==> src/rtl/yon_pkg.sv <==
// yon_pkg: direction codes, FSM states and motor decode
// shared by the motor driver stage.
package yon_pkg;

    localparam logic [1:0] YON_DUZ  = 2'b00;
    localparam logic [1:0] YON_SOLA = 2'b01;
    localparam logic [1:0] YON_SAGA = 2'b10;
    localparam logic [1:0] YON_GERI = 2'b11;

    typedef enum logic [1:0] {
        DUR  = 2'b00,
        SUR  = 2'b01,
        FREN = 2'b10
    } durum_t;

    // {sol_ileri, sol_geri, sag_ileri, sag_geri}
    function automatic logic [3:0] motor_coz(input logic [1:0] yon);
        logic [3:0] m;
        m = 4'b0000;
        unique case (yon)
            YON_DUZ:  m = 4'b1010;
            YON_SAGA: m = 4'b1000;
            YON_SOLA: m = 4'b0010;
            YON_GERI: m = 4'b0101;
            default:  m = 4'b0000;
        endcase
        return m;
    endfunction

endpackage

==> src/rtl/yon_kararlilik_filtresi.sv <==
// yon_kararlilik_filtresi: accepts a direction code only
// after KARARLI_SAYI identical consecutive samples.
module yon_kararlilik_filtresi
    import yon_pkg::*;
#(
    parameter int KARARLI_SAYI = 4
) (
    input  logic       clk,
    input  logic       rst,
    input  logic [1:0] yon,
    output logic [1:0] aday,
    output logic       kararli
);

    localparam int SW = (KARARLI_SAYI > 1) ? $clog2(KARARLI_SAYI) : 1;
    localparam logic [SW-1:0] SON = SW'(KARARLI_SAYI - 1);

    logic [SW-1:0] sayac;

    // reset itself counts as the first sample of DUZ
    always_ff @(posedge clk) begin
        if (rst) begin
            aday  <= YON_DUZ;
            sayac <= '0;
        end else if (yon != aday) begin
            aday  <= yon;
            sayac <= '0;
        end else if (sayac < SON) begin
            sayac <= sayac + 1'b1;
        end
    end

    assign kararli = (sayac == SON);

endmodule

==> src/rtl/yon_motor_surucu.sv <==
// yon_motor_surucu: filtered direction code to motor enables,
// with a fixed brake interval on every direction change.
module yon_motor_surucu
    import yon_pkg::*;
#(
    parameter int KARARLI_SAYI = 4,
    parameter int OLU_ZAMAN    = 8
) (
    input  logic       clk,
    input  logic       rst,
    input  logic       etkin,
    input  logic       yon_solbit,
    input  logic       yon_sagbit,
    output logic       sol_ileri,
    output logic       sol_geri,
    output logic       sag_ileri,
    output logic       sag_geri,
    output logic [1:0] aktif_yon,
    output logic       mesgul
);

    localparam int FW = (OLU_ZAMAN > 1) ? $clog2(OLU_ZAMAN) : 1;
    localparam logic [FW-1:0] FREN_YUK = FW'(OLU_ZAMAN - 1);

    durum_t        durum, durum_d;
    logic [1:0]    aktif_d;
    logic [FW-1:0] fren_sayac, fren_d;
    logic [1:0]    aday;
    logic          kararli;
    logic [3:0]    motor;

    yon_kararlilik_filtresi #(
        .KARARLI_SAYI(KARARLI_SAYI)
    ) u_filtre (
        .clk    (clk),
        .rst    (rst),
        .yon    ({yon_solbit, yon_sagbit}),
        .aday   (aday),
        .kararli(kararli)
    );

    always_ff @(posedge clk) begin
        if (rst) begin
            durum      <= DUR;
            aktif_yon  <= YON_DUZ;
            fren_sayac <= '0;
        end else begin
            durum      <= durum_d;
            aktif_yon  <= aktif_d;
            fren_sayac <= fren_d;
        end
    end

    always_comb begin
        durum_d = durum;
        aktif_d = aktif_yon;
        fren_d  = fren_sayac;
        unique case (durum)
            DUR: begin
                if (etkin && kararli) begin
                    aktif_d = aday;
                    durum_d = SUR;
                end
            end
            SUR: begin
                if (!etkin || (kararli && aday != aktif_yon)) begin
                    durum_d = FREN;
                    fren_d  = FREN_YUK;
                end
            end
            FREN: begin
                // brake always runs to completion; newest stable code wins
                if (fren_sayac == '0) begin
                    if (etkin && kararli) begin
                        aktif_d = aday;
                        durum_d = SUR;
                    end else begin
                        durum_d = DUR;
                    end
                end else begin
                    fren_d = fren_sayac - 1'b1;
                end
            end
            default: durum_d = DUR;
        endcase
    end

    assign motor = (durum == SUR) ? motor_coz(aktif_yon) : 4'b0000;
    assign {sol_ileri, sol_geri, sag_ileri, sag_geri} = motor;
    assign mesgul = (durum == FREN);

    a_ust_uste: assert property (@(posedge clk)
        !(sol_ileri && sol_geri) && !(sag_ileri && sag_geri));

endmodule

==> config.mk <==
export PLATFORM = ihp-sg13g2
export DESIGN_NAME = yon_motor_surucu
export DESIGN_NICKNAME = d
export VERILOG_FILES = /design/src/rtl/yon_pkg.sv /design/src/rtl/yon_kararlilik_filtresi.sv /design/src/rtl/yon_motor_surucu.sv
export SDC_FILE = /design/constraint.sdc
export NUM_CORES = 1
export LEC_CHECK = 0
export ABC_AREA = 0
export BUFFER_PORTS_ARGS = -buffer_cell sg13g2_buf_2
export CAP_MARGIN = 5
export CORE_AREA = 18 18 81 84
export CTS_BUF_LIST = sg13g2_buf_2
export DETAILED_ROUTE_END_ITERATION = 7
export DIE_AREA = 0 0 99 102
export PLACE_DENSITY = 0.49
export SLEW_MARGIN = 20
export SYNTH_ARGS = -nofsm -noshare
export SYNTH_HDL_FRONTEND = slang
export SYNTH_SLANG_ARGS = --single-unit
==> constraint.sdc <==
create_clock -name clk -period 0.8 [get_ports clk]
set_clock_uncertainty 0.05 [all_clocks]
set_input_delay 0.16 -clock clk [delete_from_list [all_inputs] [get_ports clk]]
set_output_delay 0.16 -clock clk [all_outputs]
set_load 0.02 [all_outputs]
==> results by group, run 1 <==
Status
  • Status: finished, violations left
  • Failing checks: setup timing

Clock tree
  • Worst-Skew Late Latency: roughly 0.18 ns
  • Clock transition at path regs: 0.07 ns
  • Clock sinks: 11
  • CTS tree: built
  • Clock buffer depth: 2
  • CTS HTree Levels: 1
  • Num CTS Buffers: 3
  • Root Driver: buf_2

Drt
  • First-pass DRT Iterations: 4
  • Drc violations: 0
  • Via density: 4.88
  • WL Metal3: roughly 870 µm
  • Routed Metal2 length: 1530 µm
  • Via count: ~620
  • WL/cell: 18.9 µm
  • Starting DRT DRC Count: 44
  • Metal4 wire length: 17 µm
  • Routed WL: between 2000 and 2500 µm
  • Final ANT Viol Nets: 0

Min path
  • Hold crit path type: in -> reg
  • Min-delay src: yon_solbit

Critical path
  • Worst path most repeated cell: buf_2
  • Startpoint types: flip-flop
  • Critical path required time: 0.59 ns
  • Family with the most delay on the worst path: buffers and inverters
  • R2r setup slk: -0.17 ns
  • RR Startpoint: durum[0]
  • Critical Path End: sag_ileri
  • Slowest stage delay, CP: 0.22 ns
  • Critical Path Start: durum[0]
  • Reg2reg path depth: 7
  • CP cell instances: buf_8, nand2b_2, buf_2, nor2_1, buf_2
  • Crit end category: output port
  • Crit path arrival time: just under 0.8 ns
  • Crit-path slowest cell: dfrbpq_2
  • Bufs and invs on worst path: 3
  • CP Class: reg -> out
  • R2R Path End: fren_sayac[1]
  • Crit path max fanout: 3
  • WP depth: 5

Yosys
  • Syn. warnings: 1
  • Netlist cell types: 20
  • Post-synth top area cell: dfrbpq_1
  • Post-synth top area share: 48.8%
  • Commonest register cell after synthesis: dfrbpq_1
  • Syn Area/Cell: approximately 15 µm²
  • Largest cells by area after synthesis: dfrbpq_1, nor2_1, a21oi_1
  • Most common library cells after synthesis: dfrbpq_1, nor2_1, a21oi_1
  • Area of the mapped netlist: between 0.001 and 0.0015 mm²
  • Post-synthesis register bit count: 11
  • Cells after Synth: 72
  • Post-synthesis sequential area ratio: 48.8%

Finish
  • Fin area: 0.00181 mm²
  • Final layout net count: approximately 130
  • N_diodes: 0
  • Post-layout util: a little under half
  • Fillers: between 200 and 300
  • Layout cell share with drive strength beyond 1: 35.9%
  • Finished Layout Cells: 128
  • P&R area growth vs syn: 63.7%

STA
  • Period utilization: 123%
  • # setup viols final: 12
  • Slew @ Worst Pin: 0.184 ns
  • Slew headroom: 92.7%
  • Final Hold Vio Count: 0
  • Final setup margin: -0.182 ns
  • TNS Setup: -1.90 ns
  • Final Critical Period: 0.982 ns
  • Slew Viols, Final: 0
  • Max-fanout violation count: 0
  • Fmax: around 1000 MHz
  • RSZ-0062 raised after global routing: yes

GRT
  • Vias in the first global route: between 600 and 700
  • Grt total ovfl: 0
  • Initial antenna violation count: 0
  • Total GRT Usage: about 3.6%
  • First-pass GRT wire length: about 3700 µm
  • Largest net degree at the start of global routing: 9

Run
  • Max-Cap Viols: 0

Floorplanning
  • IO Count: 12
  • Initial Util: 27.5%
  • # rows: 17
  • Core footprint: 0.00401 mm²
  • Die X: 99 µm
  • Die footprint: 0.0101 mm²
  • Tap cells: 0
  • Die Ht: approximately 100 µm

Power and ir drop
  • Static leakage: between 100 and 150 nW
  • Int Power: approximately 0.00085 W
  • Sequential share of power: 74.9%
  • Power per standard cell area: 555 mW/mm²
  • Sw frac: 15.4%
  • Clock power share: 20.3%
  • Maximum vdd drop: 5.98 mV
  • Switch Pwr: 0.000154 W
  • Combinational Power Share: 4.8%

Placement
  • Port bufs: 11
  • HPWL Detailed: about 1700 µm
  • Placement Setup Slack: -0.0621 ns
  • Final Wtd Congestion: 0.459
  • Placed cell areas: 0.00145 mm²
  • Placed Cells incl. Taps: between 100 and 150
==> kinds of logic (layout without fill, tap and decap cells) <==
family	count (synthesis)	after routing	synth area share (%)
flops	11	11	48.8
xor+xnor	4	4	5.26
other cells	1	11	0.658
simple gates	34	34	27.3
compound gates	16	16	14.6
buf+inv	6	52	3.29
==> metrics by stage <==
step	hold slack, ns	power (W)
after floorplan	0.200	0.000791
after global placement	0.274	0.000810
after detailed placement	0.276	0.000811
after CTS	0.0908	0.00101
after global routing	0.0782	0.00105
final	0.0972	0.00100
==> worst min-delay path by stage <==
stage | to | slack, ns | cells after the start
floorplan | u_filtre.aday[0] | 0.20 | 1
global placement | u_filtre.aday[0] | 0.27 | 2
detailed placement | u_filtre.aday[1] | 0.28 | 2
CTS | u_filtre.aday[1] | 0.09 | 2
global route | u_filtre.aday[1] | 0.08 | 2
finish | u_filtre.aday[1] | 0.1 | 2
==> registers in the layout, indices dropped and copies added, names as in the netlist <==
| name | flops |
|---|---|
| fren_sayac | 3 |
| aktif_yon | 2 |
| durum | 2 |
| u_filtre.aday | 2 |
| u_filtre.sayac | 2 |
==> power by group through the flow <==
stage | registers (W) | logic [W] | clock network, W
6_report | 0.000751 | 0.0000476 | 0.000204
5_1_grt | 0.000747 | 0.0000542 | 0.000244
4_1_cts | 0.000749 | 0.0000457 | 0.000215
3_5_place_dp | 0.000766 | 0.0000448 | 0
3_3_place_gp | 0.000766 | 0.0000443 | 0
2_1_floorplan | 0.000767 | 0.0000242 | 0
==> layout by cell type, fill, tap and decap left out, drive strengths merged <==
master and n:
nor2 11, dfrbpq 11, a221oi 3, and4 1, tiehi 11, nand2b 5
nand3 3, nand2 2, and2 1, a21oi 7, nor3 3, nor2b 4
or2 2, buf 47, nor4 2, xor2 4, o21ai 6, inv 5
==> area by class of cell <==
cell class / instances / area, µm² / share of cell area [%]
clock inverters: 1 / 5.44 / 0.302
tie cells: 11 / 79.8 / 4.42
repair buffers: 44 / 539 / 29.8
inverters: 4 / 39.9 / 2.21
clock buffers: 3 / 27.2 / 1.51
flip-flops and latches: 11 / 546 / 30.3
multi-input cells: 54 / 568 / 31.5
==> worst reg2reg max path: cells and delay by family, from the launching register on <==
family | cells | stage delay (ns)
flops | 1 | 0.22
simple gates | 2 | 0.18
compound gates | 1 | 0.14
buf+inv | 4 | 0.25
==> per-layer routing <==
layer	part of all wire, %	track usage, %	vias up
Metal1	-	-	355
Metal2	63	10.3	263
Metal3	36	4.65	6
Metal4	0.70	0	0
Metal5	0	0	-
==> timing repair <==
action | 4_1_cts | 5_1_grt
pin swaps | 10 | 6
hold buffers | 0 | 0
resized for setup | 14 | 24
hold endpoints to repair | 0 | 0
setup buffers | 31 | 4
setup endpoints to repair | 14 | 14
No activity file was read; power rests on OpenSTA's default activity.
==> run 2, diff against run 1 <==
--- a/config.mk
+++ b/config.mk
@@ -13,5 +13,5 @@
 export DETAILED_ROUTE_END_ITERATION = 7
 export DIE_AREA = 0 0 99 102
-export PLACE_DENSITY = 0.49
+export PLACE_DENSITY = 0.57
 export SLEW_MARGIN = 20
 export SYNTH_ARGS = -nofsm -noshare
==> constraint.sdc (replaced) <==
create_clock -name clk -period 0.8 [get_ports clk]
set_clock_uncertainty 0.05 [all_clocks]
set_input_delay 0.04 -clock clk [delete_from_list [all_inputs] [get_ports clk]]
set_output_delay 0.04 -clock clk [all_outputs]
set_load 0.02 [all_outputs]
==> run 2 against run 1 <==
- the flow still finishes with violations (setup timing)
- fmax grew 5.7%
- global-route usage up 0.13 points
- final cell count shrank 3.9%
- critical path depth decreased by 1
- sequential share of layout area increased by 2.8 points
- sequential power about the same
- routed wire length shrank 3.2%
- sequential cell count stayed put
- power increased by 0.16%
- clock power decreased by 5%
- final area decreased by 8.3%
- critical endpoint is now fren_sayac[1]
==> results by group, run 2 (synthesis gave the netlist of run 1 again) <==
Floorplanning
  • IO Count: 12
  • # rows: 17
  • Die Ht: 102 µm
  • Core footprint: roughly 0.0040 mm²
  • Initial Util: 27.5%
  • Die X: 99 µm
  • Die footprint: between 0.01 and 0.015 mm²
  • Tap cells: 0

STA
  • Final Hold Vio Count: 0
  • # setup viols final: 12
  • Period utilization: 116%
  • TNS Setup: -0.851 ns
  • Max-fanout violation count: 0
  • Slew Viols, Final: 0
  • Fmax: between 1000 and 1500 MHz
  • Final Critical Period: 0.929 ns
  • Final setup margin: -0.129 ns
  • Slew @ Worst Pin: 0.155 ns
  • RSZ-0062 raised after global routing: yes
  • Slew headroom: 93.8%

Finish
  • P&R area growth vs syn: 50.0%
  • Area taken by multi-input logic gates: 579 µm²
  • Commonest non-fill, non-tap cell in the layout: buf_1
  • Max reg flops: 3
  • Fillers: 264
  • Layout cell share with drive strength beyond 1: around 28%
  • Fin area: about 0.0017 mm²
  • Final layout net count: 129
  • Post-layout util: around 41%
  • Most flop-heavy register: fren_sayac
  • Sequential cell area: 546 µm²
  • Most frequent cells in the layout: buf_1, buf_2, tiehi, dfrbpq_1
  • N_diodes: 0

GRT
  • Initial antenna violation count: 0
  • Largest net degree at the start of global routing: 9
  • Vias in the first global route: 668
  • Total GRT Usage: 3.71%
  • First-pass GRT wire length: 3950 µm
  • Grt total ovfl: 0

Min path
  • Hold Path End: durum[1]
  • Hold crit path type: in -> reg
  • Min-delay src: etkin
  • Hold Path Depth: 4

Drt
  • Drc violations: 0
  • Via density: 4.90
  • Routed WL: roughly 2300 µm
  • Final ANT Viol Nets: 0
  • Via count: 603
  • WL/cell: between 15 and 20 µm
  • Starting DRT DRC Count: 35
  • First-pass DRT Iterations: 4

Placement
  • HPWL Detailed: 1870 µm
  • Placement Setup Slack: -0.120 ns
  • Port bufs: 11
  • Final Wtd Congestion: 0.465
  • Placed cell areas: 0.00144 mm²

Clock tree
  • Root Driver: buf_2
  • Worst-Skew Late Latency: between 0.15 and 0.2 ns
  • Clock buffer depth: 2
  • CTS tree: built
  • Clock sinks: 11
  • Clock transition at path regs: 0.07 ns
  • Num CTS Buffers: 3
  • CTS HTree Levels: 1

Critical path
  • Critical path required time: between 0.7 and 0.8 ns
  • R2r setup slk: -0.13 ns
  • Crit path arrival time: roughly 0.90 ns
  • Reg2reg path depth: 4
  • Crit end category: flip-flop
  • Startpoint types: flip-flop
  • Crit path max fanout: 3
  • R2R Path End: fren_sayac[1]
  • CP Class: reg -> reg
  • RR Startpoint: u_filtre.aday[0]

Run
  • Max-Cap Viols: 0

Power and ir drop
  • Power per standard cell area: 607 mW/mm²
  • Maximum vdd drop: approximately 6.5 mV
  • Static leakage: 154 nW
  • Tot Pwr: 0.00100 W

Status
  • Failing checks: setup timing
  • Status: finished, violations left
## run 2: cell types whose count changed in the layout (fill, tap and decap cells not counted), sizes merged
cell / before / now
buf: 47 / 39
dlygate4sd3: 0 / 3
## run 2: routing by layer
metal / GRT usage (%) / routed length [µm] / vias to the layer above
Metal5: 0 / 0 / -
Metal4: 0.376 / 85 / 0
Metal3: 4.65 / 875 / 11
Metal2: 10.5 / 1390 / 247
Metal1: - / - / 345
## run 2: how the worst max path moves through the flow
stage	startpoint	endpoint
2_1_floorplan	aktif_yon[0]	durum[1]
3_3_place_gp	u_filtre.aday[0]	fren_sayac[1]
3_5_place_dp	u_filtre.aday[0]	fren_sayac[1]
4_1_cts	u_filtre.aday[0]	fren_sayac[1]
5_1_grt	durum[0]	sol_geri
6_report	u_filtre.aday[0]	fren_sayac[1]
## run 2: report_power, final
group,switching (W),internal (W)
logic,0.0000289,0.0000289
clock network,0.000115,0.0000788
registers,0.00000335,0.000748
## run 2: critical path, stage by stage, from the launching register on
cell and delay, ns:
dfrbpq_1 0.20, xor2_1 0.12, o21ai_1 0.09, or2_2 0.16, a221oi_1 0.16
## run 2: through the flow
step                instances  hold slack [ns]
CTS                       124            0.129
detailed placement        115            0.156
global route              123            0.151
floorplan                  82           0.0801
finish                    123            0.136
global placement          115            0.155
## run 2: cell type report
cell class,count,share of cell area (%)
Multi-Input combinational cell,54,35.0
Sequential cell,11,33.0
Timing Repair Buffer,39,23.8
Tie cell,11,4.82
Clock buffer,3,1.64
Inverter,4,1.43
Clock inverter,1,0.329
## run 2: repair_timing
item                                    in CTS  in global routing
pin swaps                                    8                 15
hold buffers                                 3                  0
endpoints found under the setup margin      12                 14
endpoints found under the hold margin        3                  0
setup buffers                                2                  0
gates resized for setup                     12                  6
==> run 3, diff against run 2 <==
- CELL_PAD_IN_SITES_DETAIL_PLACEMENT: not set -> 2
- CELL_PAD_IN_SITES_GLOBAL_PLACEMENT: not set -> 2
- PLACE_DENSITY: 0.57 -> 0.77
==> run 3 against run 2 <==
- the run still ends with setup timing unresolved
- sequential power about the same
- register-to-register slack improved by 0.03 ns
- sequential share of layout area decreased by 0.90 points
- count of clock-buffer cells in the layout unchanged
- via count increased by 2.8%
- worst setup slack about the same
- die area unchanged
- largest cell class unchanged
- largest power group unchanged
- highest routed layer unchanged
==> results by group, run 3 (synthesis gave the netlist of run 1 again) <==
Drt
  • Starting DRT DRC Count: 33
  • Via density: 4.96
  • Drc violations: 0
  • Via count: between 600 and 700
  • First-pass DRT Iterations: 2
  • WL/cell: 22.8 µm
  • Final ANT Viol Nets: 0
  • Routed WL: 2850 µm

Placement
  • Final Wtd Congestion: 0.452
  • HPWL Detailed: 2110 µm
  • Port bufs: 11

Floorplanning
  • Tap cells: 0
  • Core footprint: about 0.004 mm²
  • Die Ht: 102 µm
  • IO Count: 12
  • Die footprint: 0.0101 mm²
  • Initial Util: between 20% and 30%
  • Die X: 99 µm
  • # rows: 17

Critical path
  • R2r setup slk: -0.10 ns
  • Critical path required time: 0.71 ns
  • Crit path max fanout: 4
  • CP Class: reg -> out
  • Crit end category: output port
  • Crit path arrival time: 0.84 ns
  • Startpoint types: flip-flop

Clock tree
  • CTS HTree Levels: 1
  • Clock transition at path regs: around 0.07 ns
  • CTS tree: built
  • Clock buffer depth: 2
  • Root Driver: buf_2
  • Worst-Skew Late Latency: roughly 0.17 ns
  • Clock sinks: 11
  • Num CTS Buffers: 3

Power and ir drop
  • Sw frac: between 15 and 20%
  • Clock power share: about a fifth
  • Int Power: between 0.0008 and 0.0009 W
  • Sequential share of power: around three quarters
  • Power per standard cell area: ~600 mW/mm²
  • Maximum vdd drop: 5.66 mV
  • Static leakage: 150 nW
  • Combinational Power Share: 6.1%
  • Switch Pwr: 0.000161 W

Finish
  • Final layout net count: 131
  • Max reg flops: 3
  • Most flop-heavy register: fren_sayac
  • Most frequent cells in the layout: buf_1, buf_2, tiehi, dfrbpq_2
  • P&R area growth vs syn: 56.3%
  • Post-layout util: approximately 43%
  • Layout cell share with drive strength beyond 1: 34.4%
  • N_diodes: 0
  • Commonest non-fill, non-tap cell in the layout: buf_1

STA
  • Slew headroom: 92.9%
  • Final Hold Vio Count: 0
  • TNS Setup: -0.957 ns
  • Slew Viols, Final: 0
  • Fmax: 1080 MHz
  • Final setup margin: -0.129 ns
  • Final Critical Period: slightly above 0.9 ns
  • Max-fanout violation count: 0
  • # setup viols final: 11
  • Slew @ Worst Pin: 0.179 ns
  • Period utilization: 116%
  • RSZ-0062 raised after global routing: yes

GRT
  • Vias in the first global route: slightly below 700
  • Metal2 GRT Util: 13.0%
  • Initial antenna violation count: 0
  • Total GRT Usage: around 4.2%
  • Metal3 Usage GRT: 4.72%
  • Largest net degree at the start of global routing: 9
  • Top Usage Layer GRT: Metal2
  • First-pass GRT wire length: 4570 µm
  • Grt total ovfl: 0
  • Metal4 usage: 0%

Status
  • Failing checks: setup timing
  • Status: finished, violations left

Min path
  • Hold crit path type: in -> reg

Run
  • Max-Cap Viols: 0
==> run 3: changes by cell type in the layout (fill, tap and decap cells not counted), sizes merged <==
cell / before / now
buf: 39 / 41
==> run 3: critical path, stage by stage, from the launching register on <==
cell      delay, ns
dfrbpq_2       0.23
buf_8          0.08
nand2b_2       0.07
buf_8          0.10
nor2_2         0.09
buf_8          0.10
==> run 3: final cells by class <==
cell class / instances / area, µm²
Clock inverter: 1 / 5.44
Fill cell: 281 / 2290
Multi-Input combinational cell: 54 / 593
Clock buffer: 3 / 27.2
Sequential cell: 11 / 553
Timing Repair Buffer: 41 / 441
Tie cell: 11 / 79.8
Inverter: 4 / 23.6
==> run 3: repair_timing <==
| item | in CTS | in global routing |
|---|---|---|
| hold buffers | 3 | 0 |
| setup endpoints to repair | 13 | 14 |
| hold endpoints to repair | 4 | 0 |
| setup buffers | 5 | 2 |
| resized for setup | 18 | 10 |
| pin swaps | 11 | 13 |
==> run 3: worst paths after layout <==
path	cells past startpoint	start	end
worst max-delay path	5	durum[0]	sag_geri
worst min-delay path	4	etkin	durum[1]
worst max register to register	5	durum[0]	fren_sayac[1]
worst min register to register	3	u_filtre.aday[1]	aktif_yon[1]
==> run 3: stage by stage <==
| step | setup slack (ns) | hold slack [ns] | cells | instance area (µm²) | total power (W) |
|---|---|---|---|---|---|
| global placement | -0.0768 | 0.155 | 113 | 1430 | 0.000810 |
| finish | -0.129 | 0.146 | 125 | 1720 | 0.00102 |
| detailed placement | -0.121 | 0.158 | 113 | 1430 | 0.000813 |
| global route | -0.174 | 0.178 | 125 | 1720 | 0.00105 |
| floorplan | -0.0648 | 0.0801 | 82 | 1180 | 0.000791 |
| CTS | -0.125 | 0.117 | 125 | 1660 | 0.00102 |
==> run 3: power groups by stage <==
stage                     combinational [W]  sequential (W)  clock [W]
after global placement            0.0000443        0.000765          0
after global routing              0.0000701        0.000752   0.000229
after detailed placement          0.0000473        0.000766          0
after CTS                         0.0000597        0.000752   0.000211
final                             0.0000620        0.000754   0.000204
after floorplan                   0.0000242        0.000767          0
==> run 3: metal layers <==
layer | routed length (µm) | share of wire (%) | up-vias
Metal1 | - | - | 353
Metal2 | 1900 | 67 | 265
Metal3 | 948 | 33 | 2
Metal4 | 5 | 0.18 | 0
Metal5 | 0 | 0 | -
